<file path="config.mk">
export PLATFORM = asap7
export DESIGN_NAME = wb_master_flat
export DESIGN_NICKNAME = d
export VERILOG_FILES = /design/src/rtl/wb_pkg.sv /design/src/rtl/wb_master_if.sv /design/src/rtl/wb_timeout_counter.sv /design/src/rtl/wb_master.sv /design/src/flat_wrapper.sv
export SDC_FILE = /design/constraint.sdc
export NUM_CORES = 1
export LEC_CHECK = 0
export BUFFER_PORTS_ARGS = -buffer_cell BUFx2_ASAP7_75t_R
export CAP_MARGIN = 20
export CORE_UTILIZATION = 54
export CORNER = WC
export DETAILED_ROUTE_END_ITERATION = 10
export PLACE_DENSITY = 0.95
export SKIP_CTS_REPAIR_TIMING = 1
export SLEW_MARGIN = 20
export SYNTH_ARGS = -nofsm -noshare
export SYNTH_HDL_FRONTEND = slang
export SYNTH_SLANG_ARGS = --single-unit
export TNS_END_PERCENT = 20
</file>
<file path="constraint.sdc">
# times in ps, capacitances in fF
create_clock -name clk_i -period 933 [get_ports clk_i]
set_input_delay 93.3 -clock clk_i [delete_from_list [all_inputs] [get_ports clk_i]]
set_output_delay 93.3 -clock clk_i [all_outputs]
set_load 5 [all_outputs]
</file>
<file path="src/rtl/wb_pkg.sv">
// Shared Wishbone definitions: default bus geometry and the initiator FSM encoding.
package wb_pkg;

  localparam int WB_ADDR_WIDTH = 16;
  localparam int WB_DATA_WIDTH = 32;
  localparam int WB_GRANULE    = 8;

  typedef enum logic [1:0] {
    IDLE     = 2'd0,
    REQUEST  = 2'd1,
    WAIT_ACK = 2'd2,
    RESPOND  = 2'd3
  } wb_master_state_t;

endpackage

</file>
<file path="src/rtl/wb_master_if.sv">
// Command port plus Wishbone pipelined bus of wb_master; signal suffixes are from the master's side.
interface wb_master_if
  import wb_pkg::*;
#(
  parameter int ADDR_WIDTH = WB_ADDR_WIDTH,
  parameter int DATA_WIDTH = WB_DATA_WIDTH,
  parameter int GRANULE    = WB_GRANULE
);
  localparam int SEL_WIDTH = DATA_WIDTH / GRANULE;

  // Command handshake: a command transfers on a rising edge where cmd_valid_i && cmd_ready_o;
  // the requester holds fields stable while valid is high. Responses are a one-cycle
  // rsp_valid_o pulse with no backpressure.
  logic                  cmd_valid_i;
  logic                  cmd_ready_o;
  logic                  cmd_we_i;
  logic [ADDR_WIDTH-1:0] cmd_adr_i;
  logic [DATA_WIDTH-1:0] cmd_dat_i;
  logic [SEL_WIDTH-1:0]  cmd_sel_i;
  logic                  rsp_valid_o;
  logic [DATA_WIDTH-1:0] rsp_dat_o;
  logic                  rsp_err_o;

  logic [ADDR_WIDTH-1:0] adr_o;
  logic [DATA_WIDTH-1:0] dat_o;
  logic [DATA_WIDTH-1:0] dat_i;
  logic [SEL_WIDTH-1:0]  sel_o;
  logic                  we_o;
  logic                  stb_o;
  logic                  cyc_o;
  logic                  ack_i;
  logic                  err_i;
  logic                  stall_i;

  modport master (
    input  cmd_valid_i, cmd_we_i, cmd_adr_i, cmd_dat_i, cmd_sel_i,
    output cmd_ready_o, rsp_valid_o, rsp_dat_o, rsp_err_o,
    output adr_o, dat_o, sel_o, we_o, stb_o, cyc_o,
    input  dat_i, ack_i, err_i, stall_i
  );

  modport slave (
    output cmd_valid_i, cmd_we_i, cmd_adr_i, cmd_dat_i, cmd_sel_i,
    input  cmd_ready_o, rsp_valid_o, rsp_dat_o, rsp_err_o,
    input  adr_o, dat_o, sel_o, we_o, stb_o, cyc_o,
    output dat_i, ack_i, err_i, stall_i
  );

endinterface

</file>
<file path="src/rtl/wb_timeout_counter.sv">
// Per-transaction cycle counter for the bus-phase watchdog; limit_o is high in the LIMIT-th counted cycle.
module wb_timeout_counter #(
  parameter int LIMIT = 255
) (
  input  logic clk_i,
  input  logic rst_i,
  input  logic clr_i,
  input  logic en_i,
  output logic limit_o
);
  localparam int CW = $clog2(LIMIT + 1);

  logic [CW-1:0] cnt_q, cnt_d;

  // Firing at LIMIT-1 lets the owner leave on the edge where the count reaches LIMIT.
  assign limit_o = (cnt_q == CW'(LIMIT - 1));

  always_comb begin
    cnt_d = cnt_q;
    if (clr_i) begin
      cnt_d = '0;
    end else if (en_i && !limit_o) begin
      cnt_d = cnt_q + 1'b1;
    end
  end

  always_ff @(posedge clk_i or posedge rst_i) begin
    if (rst_i) begin
      cnt_q <= '0;
    end else begin
      cnt_q <= cnt_d;
    end
  end

endmodule

</file>
<file path="src/rtl/wb_master.sv">
// Wishbone pipelined initiator, one transaction outstanding. Define WB_MASTER_TIMEOUT_EN to
// abort a bus phase with an error after TIMEOUT_CYCLES cycles.
module wb_master
  import wb_pkg::*;
#(
  parameter int ADDR_WIDTH     = WB_ADDR_WIDTH,
  parameter int DATA_WIDTH     = WB_DATA_WIDTH,
  parameter int GRANULE        = WB_GRANULE,
  parameter int TIMEOUT_CYCLES = 255
) (
  input  logic        clk_i,
  input  logic        rst_i,
  wb_master_if.master bus,
  output logic [1:0]  state_o
);
  localparam int SEL_WIDTH = DATA_WIDTH / GRANULE;

  localparam logic [1:0] ST_IDLE     = 2'(IDLE);
  localparam logic [1:0] ST_REQUEST  = 2'(REQUEST);
  localparam logic [1:0] ST_WAIT_ACK = 2'(WAIT_ACK);
  localparam logic [1:0] ST_RESPOND  = 2'(RESPOND);

  if (!(DATA_WIDTH == 8 || DATA_WIDTH == 16 || DATA_WIDTH == 32 || DATA_WIDTH == 64) ||
      (DATA_WIDTH % GRANULE) != 0 || TIMEOUT_CYCLES < 1) begin : g_bad_cfg
    $error("wb_master: unsupported DATA_WIDTH/GRANULE/TIMEOUT_CYCLES combination");
  end

  logic [1:0]            state_q, state_d;
  logic [ADDR_WIDTH-1:0] adr_q, adr_d;
  logic [DATA_WIDTH-1:0] dat_q, dat_d;
  logic [SEL_WIDTH-1:0]  sel_q, sel_d;
  logic                  we_q, we_d;
  logic [DATA_WIDTH-1:0] rsp_dat_q, rsp_dat_d;
  logic                  rsp_err_q, rsp_err_d;

  logic in_bus_phase;
  logic rsp_seen;
  logic timeout;

  assign in_bus_phase = (state_q == ST_REQUEST) || (state_q == ST_WAIT_ACK);

  // A slave reply counts in REQUEST only once the strobe has been taken (stall low).
  assign rsp_seen = ((state_q == ST_REQUEST) && !bus.stall_i && (bus.ack_i || bus.err_i)) ||
                    ((state_q == ST_WAIT_ACK) && (bus.ack_i || bus.err_i));

`ifdef WB_MASTER_TIMEOUT_EN
  wb_timeout_counter #(
    .LIMIT (TIMEOUT_CYCLES)
  ) u_timeout (
    .clk_i   (clk_i),
    .rst_i   (rst_i),
    .clr_i   ((state_q == ST_IDLE) && bus.cmd_valid_i),
    .en_i    (in_bus_phase),
    .limit_o (timeout)
  );
`else
  assign timeout = 1'b0;
`endif

  always_comb begin
    state_d   = state_q;
    adr_d     = adr_q;
    dat_d     = dat_q;
    sel_d     = sel_q;
    we_d      = we_q;
    rsp_dat_d = rsp_dat_q;
    rsp_err_d = rsp_err_q;
    case (state_q)
      ST_IDLE: begin
        if (bus.cmd_valid_i) begin
          adr_d   = bus.cmd_adr_i;
          dat_d   = bus.cmd_dat_i;
          sel_d   = bus.cmd_sel_i;
          we_d    = bus.cmd_we_i;
          state_d = ST_REQUEST;
        end
      end
      ST_REQUEST, ST_WAIT_ACK: begin
        if (rsp_seen) begin
          state_d   = ST_RESPOND;
          rsp_err_d = bus.err_i;
          rsp_dat_d = (!bus.err_i && !we_q) ? bus.dat_i : '0;
        end else if (timeout) begin
          state_d   = ST_RESPOND;
          rsp_err_d = 1'b1;
          rsp_dat_d = '0;
        end else if ((state_q == ST_REQUEST) && !bus.stall_i) begin
          state_d = ST_WAIT_ACK;
        end
      end
      ST_RESPOND: state_d = ST_IDLE;
      default:    state_d = ST_IDLE;
    endcase
  end

  always_ff @(posedge clk_i or posedge rst_i) begin
    if (rst_i) begin
      state_q   <= ST_IDLE;
      adr_q     <= '0;
      dat_q     <= '0;
      sel_q     <= '0;
      we_q      <= 1'b0;
      rsp_dat_q <= '0;
      rsp_err_q <= 1'b0;
    end else begin
      state_q   <= state_d;
      adr_q     <= adr_d;
      dat_q     <= dat_d;
      sel_q     <= sel_d;
      we_q      <= we_d;
      rsp_dat_q <= rsp_dat_d;
      rsp_err_q <= rsp_err_d;
    end
  end

  assign bus.cmd_ready_o = (state_q == ST_IDLE);
  assign bus.cyc_o       = in_bus_phase;
  assign bus.stb_o       = (state_q == ST_REQUEST);
  assign bus.adr_o       = adr_q;
  assign bus.dat_o       = dat_q;
  assign bus.sel_o       = sel_q;
  assign bus.we_o        = we_q;
  assign bus.rsp_valid_o = (state_q == ST_RESPOND);
  assign bus.rsp_dat_o   = rsp_dat_q;
  assign bus.rsp_err_o   = rsp_err_q;
  assign state_o         = state_q;

endmodule

</file>
<file path="src/flat_wrapper.sv">
// flat-port wrapper written by rule: the top's interface ports become plain ports
module wb_master_flat import wb_pkg::*;
#(
  parameter int ADDR_WIDTH     = WB_ADDR_WIDTH,
  parameter int DATA_WIDTH     = WB_DATA_WIDTH,
  parameter int GRANULE        = WB_GRANULE,
  parameter int TIMEOUT_CYCLES = 255
)
  (clk_i, rst_i, state_o, bus_cmd_valid_i, bus_cmd_we_i, bus_cmd_adr_i, bus_cmd_dat_i, bus_cmd_sel_i, bus_cmd_ready_o, bus_rsp_valid_o, bus_rsp_dat_o, bus_rsp_err_o, bus_adr_o, bus_dat_o, bus_sel_o, bus_we_o, bus_stb_o, bus_cyc_o, bus_dat_i, bus_ack_i, bus_err_i, bus_stall_i);
  wb_master_if #(.ADDR_WIDTH(ADDR_WIDTH), .DATA_WIDTH(DATA_WIDTH), .GRANULE(GRANULE)) bus_i ();
  input  logic clk_i;
  input  logic rst_i;
  output logic [1:0] state_o;
  input wire logic [$bits(bus_i.cmd_valid_i)-1:0] bus_cmd_valid_i;
  input wire logic [$bits(bus_i.cmd_we_i)-1:0] bus_cmd_we_i;
  input wire logic [$bits(bus_i.cmd_adr_i)-1:0] bus_cmd_adr_i;
  input wire logic [$bits(bus_i.cmd_dat_i)-1:0] bus_cmd_dat_i;
  input wire logic [$bits(bus_i.cmd_sel_i)-1:0] bus_cmd_sel_i;
  output wire logic [$bits(bus_i.cmd_ready_o)-1:0] bus_cmd_ready_o;
  output wire logic [$bits(bus_i.rsp_valid_o)-1:0] bus_rsp_valid_o;
  output wire logic [$bits(bus_i.rsp_dat_o)-1:0] bus_rsp_dat_o;
  output wire logic [$bits(bus_i.rsp_err_o)-1:0] bus_rsp_err_o;
  output wire logic [$bits(bus_i.adr_o)-1:0] bus_adr_o;
  output wire logic [$bits(bus_i.dat_o)-1:0] bus_dat_o;
  output wire logic [$bits(bus_i.sel_o)-1:0] bus_sel_o;
  output wire logic [$bits(bus_i.we_o)-1:0] bus_we_o;
  output wire logic [$bits(bus_i.stb_o)-1:0] bus_stb_o;
  output wire logic [$bits(bus_i.cyc_o)-1:0] bus_cyc_o;
  input wire logic [$bits(bus_i.dat_i)-1:0] bus_dat_i;
  input wire logic [$bits(bus_i.ack_i)-1:0] bus_ack_i;
  input wire logic [$bits(bus_i.err_i)-1:0] bus_err_i;
  input wire logic [$bits(bus_i.stall_i)-1:0] bus_stall_i;
  assign bus_i.cmd_valid_i = bus_cmd_valid_i;
  assign bus_i.cmd_we_i = bus_cmd_we_i;
  assign bus_i.cmd_adr_i = bus_cmd_adr_i;
  assign bus_i.cmd_dat_i = bus_cmd_dat_i;
  assign bus_i.cmd_sel_i = bus_cmd_sel_i;
  assign bus_cmd_ready_o = bus_i.cmd_ready_o;
  assign bus_rsp_valid_o = bus_i.rsp_valid_o;
  assign bus_rsp_dat_o = bus_i.rsp_dat_o;
  assign bus_rsp_err_o = bus_i.rsp_err_o;
  assign bus_adr_o = bus_i.adr_o;
  assign bus_dat_o = bus_i.dat_o;
  assign bus_sel_o = bus_i.sel_o;
  assign bus_we_o = bus_i.we_o;
  assign bus_stb_o = bus_i.stb_o;
  assign bus_cyc_o = bus_i.cyc_o;
  assign bus_i.dat_i = bus_dat_i;
  assign bus_i.ack_i = bus_ack_i;
  assign bus_i.err_i = bus_err_i;
  assign bus_i.stall_i = bus_stall_i;
  wb_master #(.ADDR_WIDTH(ADDR_WIDTH), .DATA_WIDTH(DATA_WIDTH), .GRANULE(GRANULE), .TIMEOUT_CYCLES(TIMEOUT_CYCLES)) u_core (.clk_i(clk_i), .rst_i(rst_i), .bus(bus_i), .state_o(state_o));
endmodule
</file>
======== Word-level counts from Yosys, hierarchy flattened ========
Index checks and enable logic that the tools add are counted.
Widths: inputs -> output; s select.
operators by class
  eq/ne operators ......................... 5
  multiplexer cells ....................... 7
  reduce and logical (&&, ||, !) cells .... 15
operators by type and width
  cell                number
  $mux 32             2
  $mux 2              3
  $pmux 2 s3          1
  $reduce_and 2->1    3
  $eq 2x2->1 const B  2
  $logic_and 1x1->1   4
  $logic_not 1->1     3
  $logic_or 1x1->1    3
  $ne 3x1->1 const B  1
  $eq 2x1->1 const B  1
  $logic_not 2->1     1
  $ne 2x2->1 const B  1
  $reduce_or 2->1     1
  $mux 1              1
storage, ports and cells
  register bits after elaboration ......... 88
  word-level logic and storage cells ...... 34

======== Logic depth before layout (Yosys ltp) ========
Gate-level depths: netlist of the first run.
  depth in word-level cells ............... 6
  depth in mapped cells ................... 6
  mapped depth without buffers ............ 4

======== Worst setup path before layout of the first run ========
No wires, ideal clock.
  kind .................................... reg-to-reg
  start ................................... register u_core.state_q[1], in the netlist u_core.state_o[1]
  end ..................................... register u_core.rsp_dat_q[11], in the netlist u_core.bus.rsp_dat_o[11]
  setup time .............................. 34.3 ps
  arrival ................................. 351.3 ps
  required time ........................... 898.7 ps
  setup slack ............................. 547.3 ps
  stages on the path, launching flop included .. 7
  buffers on the path ..................... 2
  path through ............................ DFFASRHQNx1 > BUFx6f > XOR2x2 > OA211x2 > BUFx6f > AND3x1 > AO21x2
on the way
  cells in the longest elaborated chain, start to end .. 5
  elaborated cells on any way between the ends .. 8
  those cells by class .................... 2 x eq/ne; 6 x reduce/logical
ends and longest elaborated chain
  element                         line                              RTL
  start: declaration              wb_master.sv:28                   logic [1:0] state_q, state_d;
  start signal: assignment        wb_master.sv:106                  state_q <= state_d;
  $eq 2x1->1                      wb_master.sv:43, wb_master.sv:68
  $logic_and 1x1->1 (2 in a row)  wb_master.sv:43                   assign rsp_seen = ((state_q == ST_REQUEST) && !bus.stall_i && (bus.ack_i || bus.err_i)) ||
  $logic_or 1x1->1                wb_master.sv:43
  $reduce_and 2->1 (no line) *    n/a
  end signal: assignment          wb_master.sv:111                  rsp_dat_q <= rsp_dat_d;
  end: declaration                wb_master.sv:33                   logic [DATA_WIDTH-1:0] rsp_dat_q, rsp_dat_d;
Every way passes the cells marked *; elsewhere a longest branch is shown, timed or not.
A chain may end at the register's enable or synchronous reset.

======== Worst setup path in the final report of the first run ========
  start ................................... register u_core.state_q[1], in the netlist u_core.state_o[1]
  end ..................................... output bus_cmd_ready_o
on the way
  cells in the longest elaborated chain, start to end .. 1
ends and longest elaborated chain
  element           line                RTL
  $logic_not 2->1   wb_master.sv:116    assign bus.cmd_ready_o = (state_q == ST_IDLE);
  end: declaration  flat_wrapper.sv:19  output wire logic [$bits(bus_i.cmd_ready_o)-1:0] bus_cmd_ready_o;
Every way passes these cells.

==> results of run 1 <==
[worst max path at each step]
stage | endpoint | start | cells past startpoint
after CTS | bus_cmd_ready_o | u_core.state_o[1] | 3
after detailed placement | bus_cmd_ready_o | u_core.state_o[1] | 3
after global routing | bus_cmd_ready_o | u_core.state_o[1] | 3
after global placement | u_core.bus.adr_o[15] | u_core.state_o[1] | 4
final | bus_cmd_ready_o | u_core.state_o[1] | 3
after floorplan | u_core.bus.adr_o[0] | rst_i | 1
[flip-flops by register name, indices dropped and copies added, names as in the netlist]
| name | flops |
|---|---|
| u_core.bus.rsp_err_o | 1 |
| u_core.bus.sel_o | 4 |
| u_core.bus.dat_o | 32 |
| u_core.bus.we_o | 1 |
| u_core.bus.rsp_dat_o | 32 |
| u_core.state_o | 2 |
| u_core.bus.adr_o | 16 |
[layout make-up]
class | count | area share [%]
tie cells | 88 | 4.83
clock inverters | 5 | 0.586
multi-input cells | 184 | 22.0
inverters | 89 | 4.94
flip-flops and latches | 88 | 41.9
repair buffers | 235 | 21.7
well taps | 74 | 2.71
clock buffers | 11 | 1.30
[metal layers]
metal  vias to the layer above  global-route usage [%]  routed length, um
M5                           0                    4.70                 79
M2                        2492                    23.9                421
M3                         485                    21.6                723
M4                          97                    4.79                247
M7                           -                       0                  0
M6                           0                       0                  0
M1                        1757                       -                  -
[synth_stat cells]
master,number,area share [%]
AO221x1,1,0.26
BUFx2,23,2.9
DFFASRHQNx1,88,58
BUFx6f,4,1.0
TIEHIx1,1,0.077
AND3x1,32,4.9
AO22x1,1,0.23
OAI21x1,1,0.20
OR3x1,1,0.15
NAND2x1,3,0.46
AND2x2,2,0.31
AO21x1,56,8.6
INVx1,89,6.8
AO21x2,29,5.2
NOR2x1,2,0.31
XOR2x2,1,0.28
OA21x2,54,9.7
OA211x2,1,0.20
[stage by stage]
stage / setup WS (ps) / total power, mW
after detailed placement: 425 / 0.470
after CTS: 298 / 0.514
after global routing: 271 / 0.534
final: 295 / 0.518
after global placement: 380 / 0.462
after floorplan: 431 / 0.401
[where the power goes]
part / total, mW / leakage [nW] / switching, mW / internal [mW]
sequential: 0.166 / 210 / 0.0144 / 0.151
combinational: 0.306 / 540 / 0.184 / 0.121
clock: 0.0469 / 23.8 / 0.0302 / 0.0167
total: 0.518 / 774 / 0.229 / 0.288
[cells by family after synthesis]
kind of cell | count (synthesis)
compound gates | 143
buf+inv | 116
flops | 88
simple gates | 40
xor+xnor | 1
other cells | 1
==> flow_metrics.tcl, run 1 <==
set metrics [dict create \
    cts_made_buffers 9 \
    cpPeakStageDelay_ps 139 \
    fin_hold_ws_ps 12.5 \
    clock_latency_ps 103 \
    drive_above_1_share_pct 48.4 \
    crit_path_max_fanout 33 \
    vias 4831 \
    maxCapViolCount 0 \
    rsz0062_at_grt "no" \
    fp.dieW_um 12.3 \
    p_per_area_nw_per_um2 6500 \
    endpoint_kind "output port" \
    wl_per_cell_um 1.90 \
    hold_path_depth 2 \
    tightest_slew_ps 194 \
    slowest_stage "DFFASRHQNx1" \
    final_max_slew_viol_count 0 \
    leakage_nw 774 \
    skew_ps 11.3 \
    cts_tree "built" \
    syn_to_final_growth_pct 39.5 \
    postLayoutCoreUtil_pct 78.1 \
    avgSynthCellArea_sq_um 0.147 \
    cpLargestDelayFamily "buffers and inverters" \
    finalNetCount 786 \
    synthSimpleGateAreaFrac_pct 6.13 \
    cp.buffers_inverters 2 \
    setup_violations 0 \
    regArea_sq_um 33.4 \
    first_iter_violations 216 \
    synth_compound_area_share_pct 24.3 \
    io_pins 183 \
    worstHoldPathType "input port to register" \
    cts_buffer_depth 2 \
    grt_overflow 0 \
    n_fill_cell 456 \
    setup_tns_ps 0 \
    postRouteAntennaNets 0 \
    worst-setup-path-type "register to output port" \
    viasPerCell 6.24 \
    n_antenna_cell 0 \
    grt_pass1_vias 4439 \
    finalCriticalPeriod_ps 638 \
    grt_max_degree 47 \
    final_cells 774 \
    critPathArrivalTime_ps 544 \
    finalCritPeriodShare_pct 68.3 \
    reg2reg_to "u_core.bus.adr_o[2]" \
    clock-sinks 88 \
    die-area_sq_um 151 \
    worstPathCellList "AND2x2 -> BUFx2 -> BUFx2" \
    start_util_pct 56.0 \
    path_clk_slew_ps 66 \
    grt_pass1_wl_mm 2.12 \
    port-buffer-count 182 \
    crit_top_cell "BUFx2" \
    finalHoldViolations 0 \
    fmax_ghz 1.57 \
    reg2reg_depth 4 \
    required_ps 840 \
    min_to "u_core.bus.adr_o[2]" \
    first_pass_iters 4 \
    core_area_sq_um 102 \
    drt-total-wl_mm 1.47 \
    reg2reg_from "u_core.state_o[1]" \
    cts_root_buffer "BUFx2" \
    slew_headroom_pct 39.2 \
    synth_cell_types 18 \
    yosys_warnings 1 \
    rrSetupSlack_ps 441 \
    placed_cells 713 \
    dp_hpwl_mm 1.08 \
    irDropWorstVdd_mv 2.65 \
    min_from "bus_cmd_adr_i[2]" \
    grt_usage_pct 11.1 \
    synth_adder_area_share_pct 0 \
    place_area_sq_um 74.9 \
    yosysSeqAreaShare_pct 58.4 \
    start_kind "register" \
    ctsHtreeMaxLevel 3 \
    synth_comb_area_leader "compound AO/OA/AOI/OAI gates" \
    multi_input_area_sq_um 17.5 \
    status "completed" \
    gp_congestion 0.568 \
    drc 0 \
    synth_xor_area_share_pct 0.281 \
    num_rows 37 \
    final_area_sq_um 79.7 \
    fp.dieH_um 12.3 \
    synth.cell_area_sq_um 57.1 \
    synth_cells 389 \
    final_common_cell "BUFx2" \
    layout_common_cells "BUFx2 (240), INVx1 (88), DFFASRHQNx1 (88), TIEHIx1 (88), AO21x1 (56)" \
    synth-seq-cells 88 \
]
Power figures use the tool's default switching activity.
==> inputs of run 2 (changes only) <==
--- a/config.mk
+++ b/config.mk
@@ -5,12 +5,13 @@
 export SDC_FILE = /design/constraint.sdc
 export NUM_CORES = 1
 export LEC_CHECK = 0
+export ABC_AREA = 1
 export BUFFER_PORTS_ARGS = -buffer_cell BUFx2_ASAP7_75t_R
 export CAP_MARGIN = 20
-export CORE_UTILIZATION = 54
+export CORE_UTILIZATION = 47
 export CORNER = WC
 export DETAILED_ROUTE_END_ITERATION = 10
-export PLACE_DENSITY = 0.95
+export PLACE_DENSITY = 0.86
 export SKIP_CTS_REPAIR_TIMING = 1
 export SLEW_MARGIN = 20
 export SYNTH_ARGS = -nofsm -noshare
==> constraint.sdc (replaced) <==
# times in ps, capacitances in fF
create_clock -name clk_i -period 540 [get_ports clk_i]
set_input_delay 54 -clock clk_i [delete_from_list [all_inputs] [get_ports clk_i]]
set_output_delay 54 -clock clk_i [all_outputs]
set_load 5 [all_outputs]
==> run 2 against run 1 <==
Sequential share of layout area down 5.6 points. Combinational power up 82%. Die area up 31%. Final cell count up 13%. Synthesized area up 20%. Non-clock buffer count up 15. Wire length up 1.4%. Design area up 15%. Via count up 6.7%. Power up 84%. Clock power up 92%. Critical path type is now register to register. Critical endpoint is now u_core.bus.dat_o[16]. Largest cell class unchanged. Largest power group unchanged.
==> flow_metrics.tcl, run 2 <==
set metrics [dict create \
    finalCritPeriodShare_pct 83.1 \
    slew_headroom_pct 30.0 \
    fmax_ghz 2.23 \
    worst-setup-path-type "register to register" \
    rsz0062_at_grt "no" \
    synthTopCellsByArea "DFFASRHQNx1 (49%), NAND3x1 (7.5%), NOR2x1 (7.0%)" \
    pwr-share-clk_pct 9.5 \
    required_ps 626 \
    critPathArrivalTime_ps 535 \
    n_fill_cell 624 \
    share_comb_of_total_power_pct 58.6 \
    drt-total-wl_mm 1.49 \
    finalNetCount 870 \
    io_pins 183 \
    start_util_pct 48.0 \
    cts_buffer_depth 2 \
    start_kind "register" \
    status "completed" \
    cts_made_buffers 9 \
    cts_root_buffer "BUFx4" \
    switching_share_pct 48.2 \
    synth-async-reset-ratio_pct 100 \
    grt_pass1_wl_mm 2.20 \
    grt_overflow 0 \
    avgSynthCellArea_sq_um 0.147 \
    die-area_sq_um 198 \
    synth-seq-cells 88 \
    num_rows 44 \
    postLayoutCoreUtil_pct 64.5 \
    skew_ps 6.18 \
    pwr-share-seq_pct 31.9 \
    power_mw 0.952 \
    clock_latency_ps 93 \
    cts_tree "built" \
    wl_per_cell_um 1.71 \
    endpoint_kind "register" \
    fin_hold_ws_ps 11.2 \
    synth.cell_area_sq_um 68.4 \
    synth_ff_type "DFFASRHQNx1" \
    power.switching_mw 0.459 \
    synth_common_cells "DFFASRHQNx1 (88), INVx1 (62), NOR2x1 (55), AO21x1 (53), OAI21x1 (35)" \
    fp.dieH_um 14.1 \
    clock-sinks 88 \
    viasPerCell 5.91 \
    p_per_area_nw_per_um2 10400 \
    ctsHtreeMaxLevel 3 \
    final_max_slew_viol_count 0 \
    first_iter_violations 130 \
    dp_hpwl_mm 1.07 \
    leakage_nw 860 \
    crit_path_max_fanout 82 \
    synth_top_area_share_pct 48.8 \
    synth_cell_types 23 \
    reg2reg_depth 4 \
    synth.most_common_cell "DFFASRHQNx1" \
    p_int_mw 0.493 \
    irDropWorstVdd_mv 2.81 \
    drc 0 \
    grt_usage_pct 8.65 \
    yosys_warnings 1 \
    worstHoldPathType "input port to register" \
    n_antenna_cell 0 \
    path_clk_slew_ps 40 \
    grt_max_degree 83 \
    tightest_slew_ps 224 \
    finalCriticalPeriod_ps 449 \
    syn_to_final_growth_pct 34.3 \
    final_common_cell "BUFx2" \
    yosys.area.top_type "DFFASRHQNx1" \
    vias 5157 \
    fp.dieW_um 14.1 \
    maxCapViolCount 0 \
    core_area_sq_um 142 \
    layout_common_cells "BUFx2 (243), DFFASRHQNx1 (88), TIEHIx1 (88), INVx1 (60), NOR2x1 (55)" \
    setup_violations 0 \
    postRouteAntennaNets 0 \
    finalHoldViolations 0 \
    setup_tns_ps 0 \
    port-buffer-count 182 \
    synth_cells 464 \
    first_pass_iters 4 \
    drive_above_1_share_pct 42.1 \
    yosysSeqAreaShare_pct 48.8 \
    grt_pass1_vias 4676 \
    hold_path_depth 3 \
    gp_congestion 0.595 \
]
-- run 2: cell count changes in the layout (fill, tap and decap cells not counted), moves of 5 or more --
cell | previous run | this run
NAND2x1 | 3 | 8
NOR2x1 | 2 | 55
INVx1 | 88 | 60
BUFx4 | 0 | 9
INVx2 | 0 | 29
OA21x2 | 54 | 0
NAND3x1 | 0 | 32
OAI21x1 | 1 | 35
NAND2x2 | 0 | 28
AO21x2 | 29 | 0
-- run 2: cell type report --
type                    count  area (sq um)  area share (%)
clock inverters             5         0.467           0.508
tie cells                  88          3.85            4.19
clock buffers              11          1.30            1.41
flip-flops and latches     88          33.4            36.3
repair buffers            250          18.6            20.2
well taps                  88          2.57            2.79
multi-input cells         250          27.1            29.5
inverters                  92          4.64            5.05
-- run 2: kinds of logic (layout without fill, tap and decap cells) --
logic type / Yosys count / after routing / synth area share (%)
flip-flops: 88 / 88 / 48.8
buffers and inverters: 125 / 358 / 11.5
AO/OA/AOI/OAI: 90 / 90 / 13.1
AND/OR/NAND/NOR: 160 / 160 / 26.5
other: 1 / 88 / 0.0639
-- run 2: layer usage --
metal  global-route usage (%)  vias up  routed length, um
M1                          -     1967                  -
M2                       19.2     2676                483
M3                       16.8      423                722
M4                       3.12       91                201
M5                       3.48        0                 83
M6                          0        0                  0
M7                          0        -                  0
-- run 2: through the flow --
stage | instances | setup slack (ps) | area (sq um)
5_1_grt | 872 | 87.3 | 91.9
4_1_cts | 815 | 108 | 87.7
2_1_floorplan | 551 | 76.9 | 72.2
6_report | 872 | 91.2 | 91.9
3_3_place_gp | 799 | 123 | 86.0
3_5_place_dp | 799 | 110 | 86.0
-- run 2: worst max-delay path: stages, from the launching register on --
cell and delay, ps:
DFFASRHQNx1 151, AND3x1 74, BUFx6f 88, NOR2x1 47, AO21x1 42
-- run 2: power groups by stage --
stage | clock network, mW | registers [mW] | logic, mW
4_1_cts | 0.0928 | 0.304 | 0.549
6_report | 0.0902 | 0.304 | 0.558
3_3_place_gp | 0 | 0.306 | 0.541
5_1_grt | 0.0969 | 0.308 | 0.581
3_5_place_dp | 0 | 0.308 | 0.548
2_1_floorplan | 0 | 0.300 | 0.445
-- run 2: path summary, 6_finish.rpt --
kind | to | slack, ps | start
worst max-delay path | u_core.bus.dat_o[16] | 91 | u_core.state_o[1]
worst min-delay path | u_core.bus.dat_o[27] | 11 | bus_cmd_dat_i[27]
worst max register to register | u_core.bus.dat_o[16] | 91 | u_core.state_o[1]
worst min register to register | u_core.bus.rsp_err_o | 85 | u_core.bus.rsp_err_o
max in group asynchronous | u_core.bus.rsp_dat_o[27] | 362 | rst_i
min in group asynchronous | u_core.bus.dat_o[13] | 21 | rst_i
==> inputs of run 3 (changes only) <==
==> constraint.sdc (replaced) <==
# times in ps, capacitances in fF
create_clock -name clk_i -period 370 [get_ports clk_i]
set_input_delay 37 -clock clk_i [delete_from_list [all_inputs] [get_ports clk_i]]
set_output_delay 37 -clock clk_i [all_outputs]
set_load 5 [all_outputs]
==> run 3 against run 2 <==
The run now ends with negative setup slack unresolved. Sequential share of layout area fell by 3.3 points. Combinational power rose by 60%. Die area did not move. Worst setup slack lost 98 ps. Register-to-register slack worse by 86 ps. Utilization increased by 6.4 points. Design area increased by 9.9%. Wire length is 21% higher. Critical endpoint is now bus_cyc_o. Largest cell class unchanged. Highest routed layer is now M7.
==> flow_metrics.tcl, run 3 (synthesis results as in run 2) <==
set metrics [dict create \
    cpPeakStageDelay_ps 114 \
    fp.dieH_um 14.1 \
    skew_ps 5.67 \
    violations "negative setup slack" \
    die-area_sq_um 198 \
    syn_to_final_growth_pct 47.6 \
    rsz0062_at_grt "yes" \
    grt_pass1_vias 4838 \
    first_pass_iters 4 \
    final_max_slew_viol_count 0 \
    vias 5944 \
    grt_overflow 0 \
    drc 0 \
    n_antenna_cell 0 \
    finalCriticalPeriod_ps 376 \
    endpoint_kind "output port" \
    reg2reg_depth 7 \
    drive_above_1_share_pct 49.3 \
    layout_common_cells "BUFx2 (328), DFFASRHQNx1 (88), TIEHIx1 (88), INVx1 (60), NOR2x1 (55)" \
    reg2reg_from "u_core.state_o[0]" \
    ctsHtreeMaxLevel 3 \
    worstPathCellList "BUFx3 -> INVx4 -> NAND2x2 -> NAND2x1 -> BUFx3" \
    irDropWorstVdd_mv 4.16 \
    start_util_pct 48.0 \
    fmax_ghz 2.66 \
    wl_per_cell_um 1.85 \
    busiest_layer "M2" \
    layout_setup_ws_ps -6.44 \
    leakage_nw 1010 \
    port-buffer-count 182 \
    fin_hold_ws_ps 5.73 \
    grt_util_m3_pct 17.5 \
    final_area_sq_um 101 \
    setup_violations 1 \
    drt-total-wl_mm 1.81 \
    slowest_stage "DFFASRHQNx1" \
    grt_pass1_wl_mm 2.35 \
    crit_path_start "u_core.state_o[0]" \
    finalCritPeriodShare_pct 102 \
    first_iter_violations 125 \
    dp_hpwl_mm 1.17 \
    cts_buffer_depth 2 \
    status "complete, but fails checks" \
    grtUsagem4_pct 3.32 \
    cts_tree "built" \
    clock_latency_ps 93 \
    rrSetupSlack_ps 5 \
    reg2reg_to "u_core.bus.rsp_dat_o[28]" \
    grt_max_degree 41 \
    finalHoldViolations 0 \
    endpoint "bus_cyc_o" \
    viasPerCell 6.07 \
    path_clk_slew_ps 40 \
    crit_top_cell "BUFx3" \
    p_per_area_nw_per_um2 14400 \
    finalNetCount 977 \
    critPathArrivalTime_ps 339 \
    clock-sinks 88 \
    cts_root_buffer "BUFx4" \
    place_area_sq_um 88.3 \
    postRouteAntennaNets 0 \
    slew_headroom_pct 30.6 \
    gp_congestion 0.589 \
    required_ps 333 \
    power_mw 1.46 \
    grt_usage_pct 9.28 \
    tightest_slew_ps 222 \
    io_pins 183 \
    crit_path_max_fanout 4 \
    start_kind "register" \
    grt_util_m2_pct 21.1 \
    final_common_cell "BUFx2" \
    worst-setup-path-type "register to output port" \
    cts_made_buffers 9 \
    maxCapViolCount 0 \
    n_fill_cell 572 \
    core_area_sq_um 142 \
    fp.dieW_um 14.1 \
    worstHoldPathType "input port to register" \
    num_rows 44 \
]
==> run 3: changes by cell type in the layout (fill, tap and decap cells not counted) <==
cell and change:
NAND2x1 -2, BUFx5 -1, BUFx10 +1, INVx3 +2, BUFx2 +85, NAND2x2 +2, BUFx3 +7, INVx6 -2
BUFx6f +15
==> run 3: per-layer routing <==
metal  up-vias  wire, um
M5           2        83
M4          99       242
M6           2         0
M2        3097       565
M7           -         1
M3         563       916
M1        2181         -
==> run 3: power breakdown <==
part,switching [mW],leakage [nW],internal (mW)
registers,0.0725,194,0.369
clock network,0.0748,24.8,0.0481
logic,0.551,794,0.342
==> run 3: how the worst min path moves through the flow <==
stage,start,endpoint,slack (ps),cells past startpoint
2_1_floorplan,bus_cmd_valid_i,u_core.state_o[0],42,2
3_3_place_gp,bus_cmd_adr_i[10],u_core.bus.adr_o[10],73,2
3_5_place_dp,bus_cmd_adr_i[14],u_core.bus.adr_o[14],73,2
4_1_cts,bus_cmd_dat_i[23],u_core.bus.dat_o[23],-36,2
5_1_grt,bus_dat_i[17],u_core.bus.rsp_dat_o[17],-0.4,4
6_report,bus_dat_i[21],u_core.bus.rsp_dat_o[21],6,4
==> run 3: cell type report <==
cell class | count | area [sq um] | share of cell area, %
inverters | 92 | 4.64 | 4.59
flip-flops and latches | 88 | 33.4 | 33.0
tie cells | 88 | 3.85 | 3.81
clock inverters | 5 | 0.379 | 0.375
multi-input cells | 250 | 27.2 | 27.0
clock buffers | 11 | 1.17 | 1.15
well taps | 88 | 2.57 | 2.54
repair buffers | 357 | 27.8 | 27.5
==> run 3: critical path, delay by kind of cell (launching register included) <==
kind / cells / cell delay [ps]
AND/OR/NAND/NOR: 2 / 32
buffers and inverters: 3 / 98
flip-flops: 1 / 114
==> run 3: stage by stage <==
step                setup slack, ps  util, %  TNS, ps  std cells
finish                        -6.44     70.9    -6.44        979
global route                  -23.3     70.9     -144        979
CTS                           -44.9     63.1     -158        834
detailed placement            -1.10     62.0    -2.16        818
global placement               7.27     62.0        0        818
floorplan                     -7.69        -     -184        551
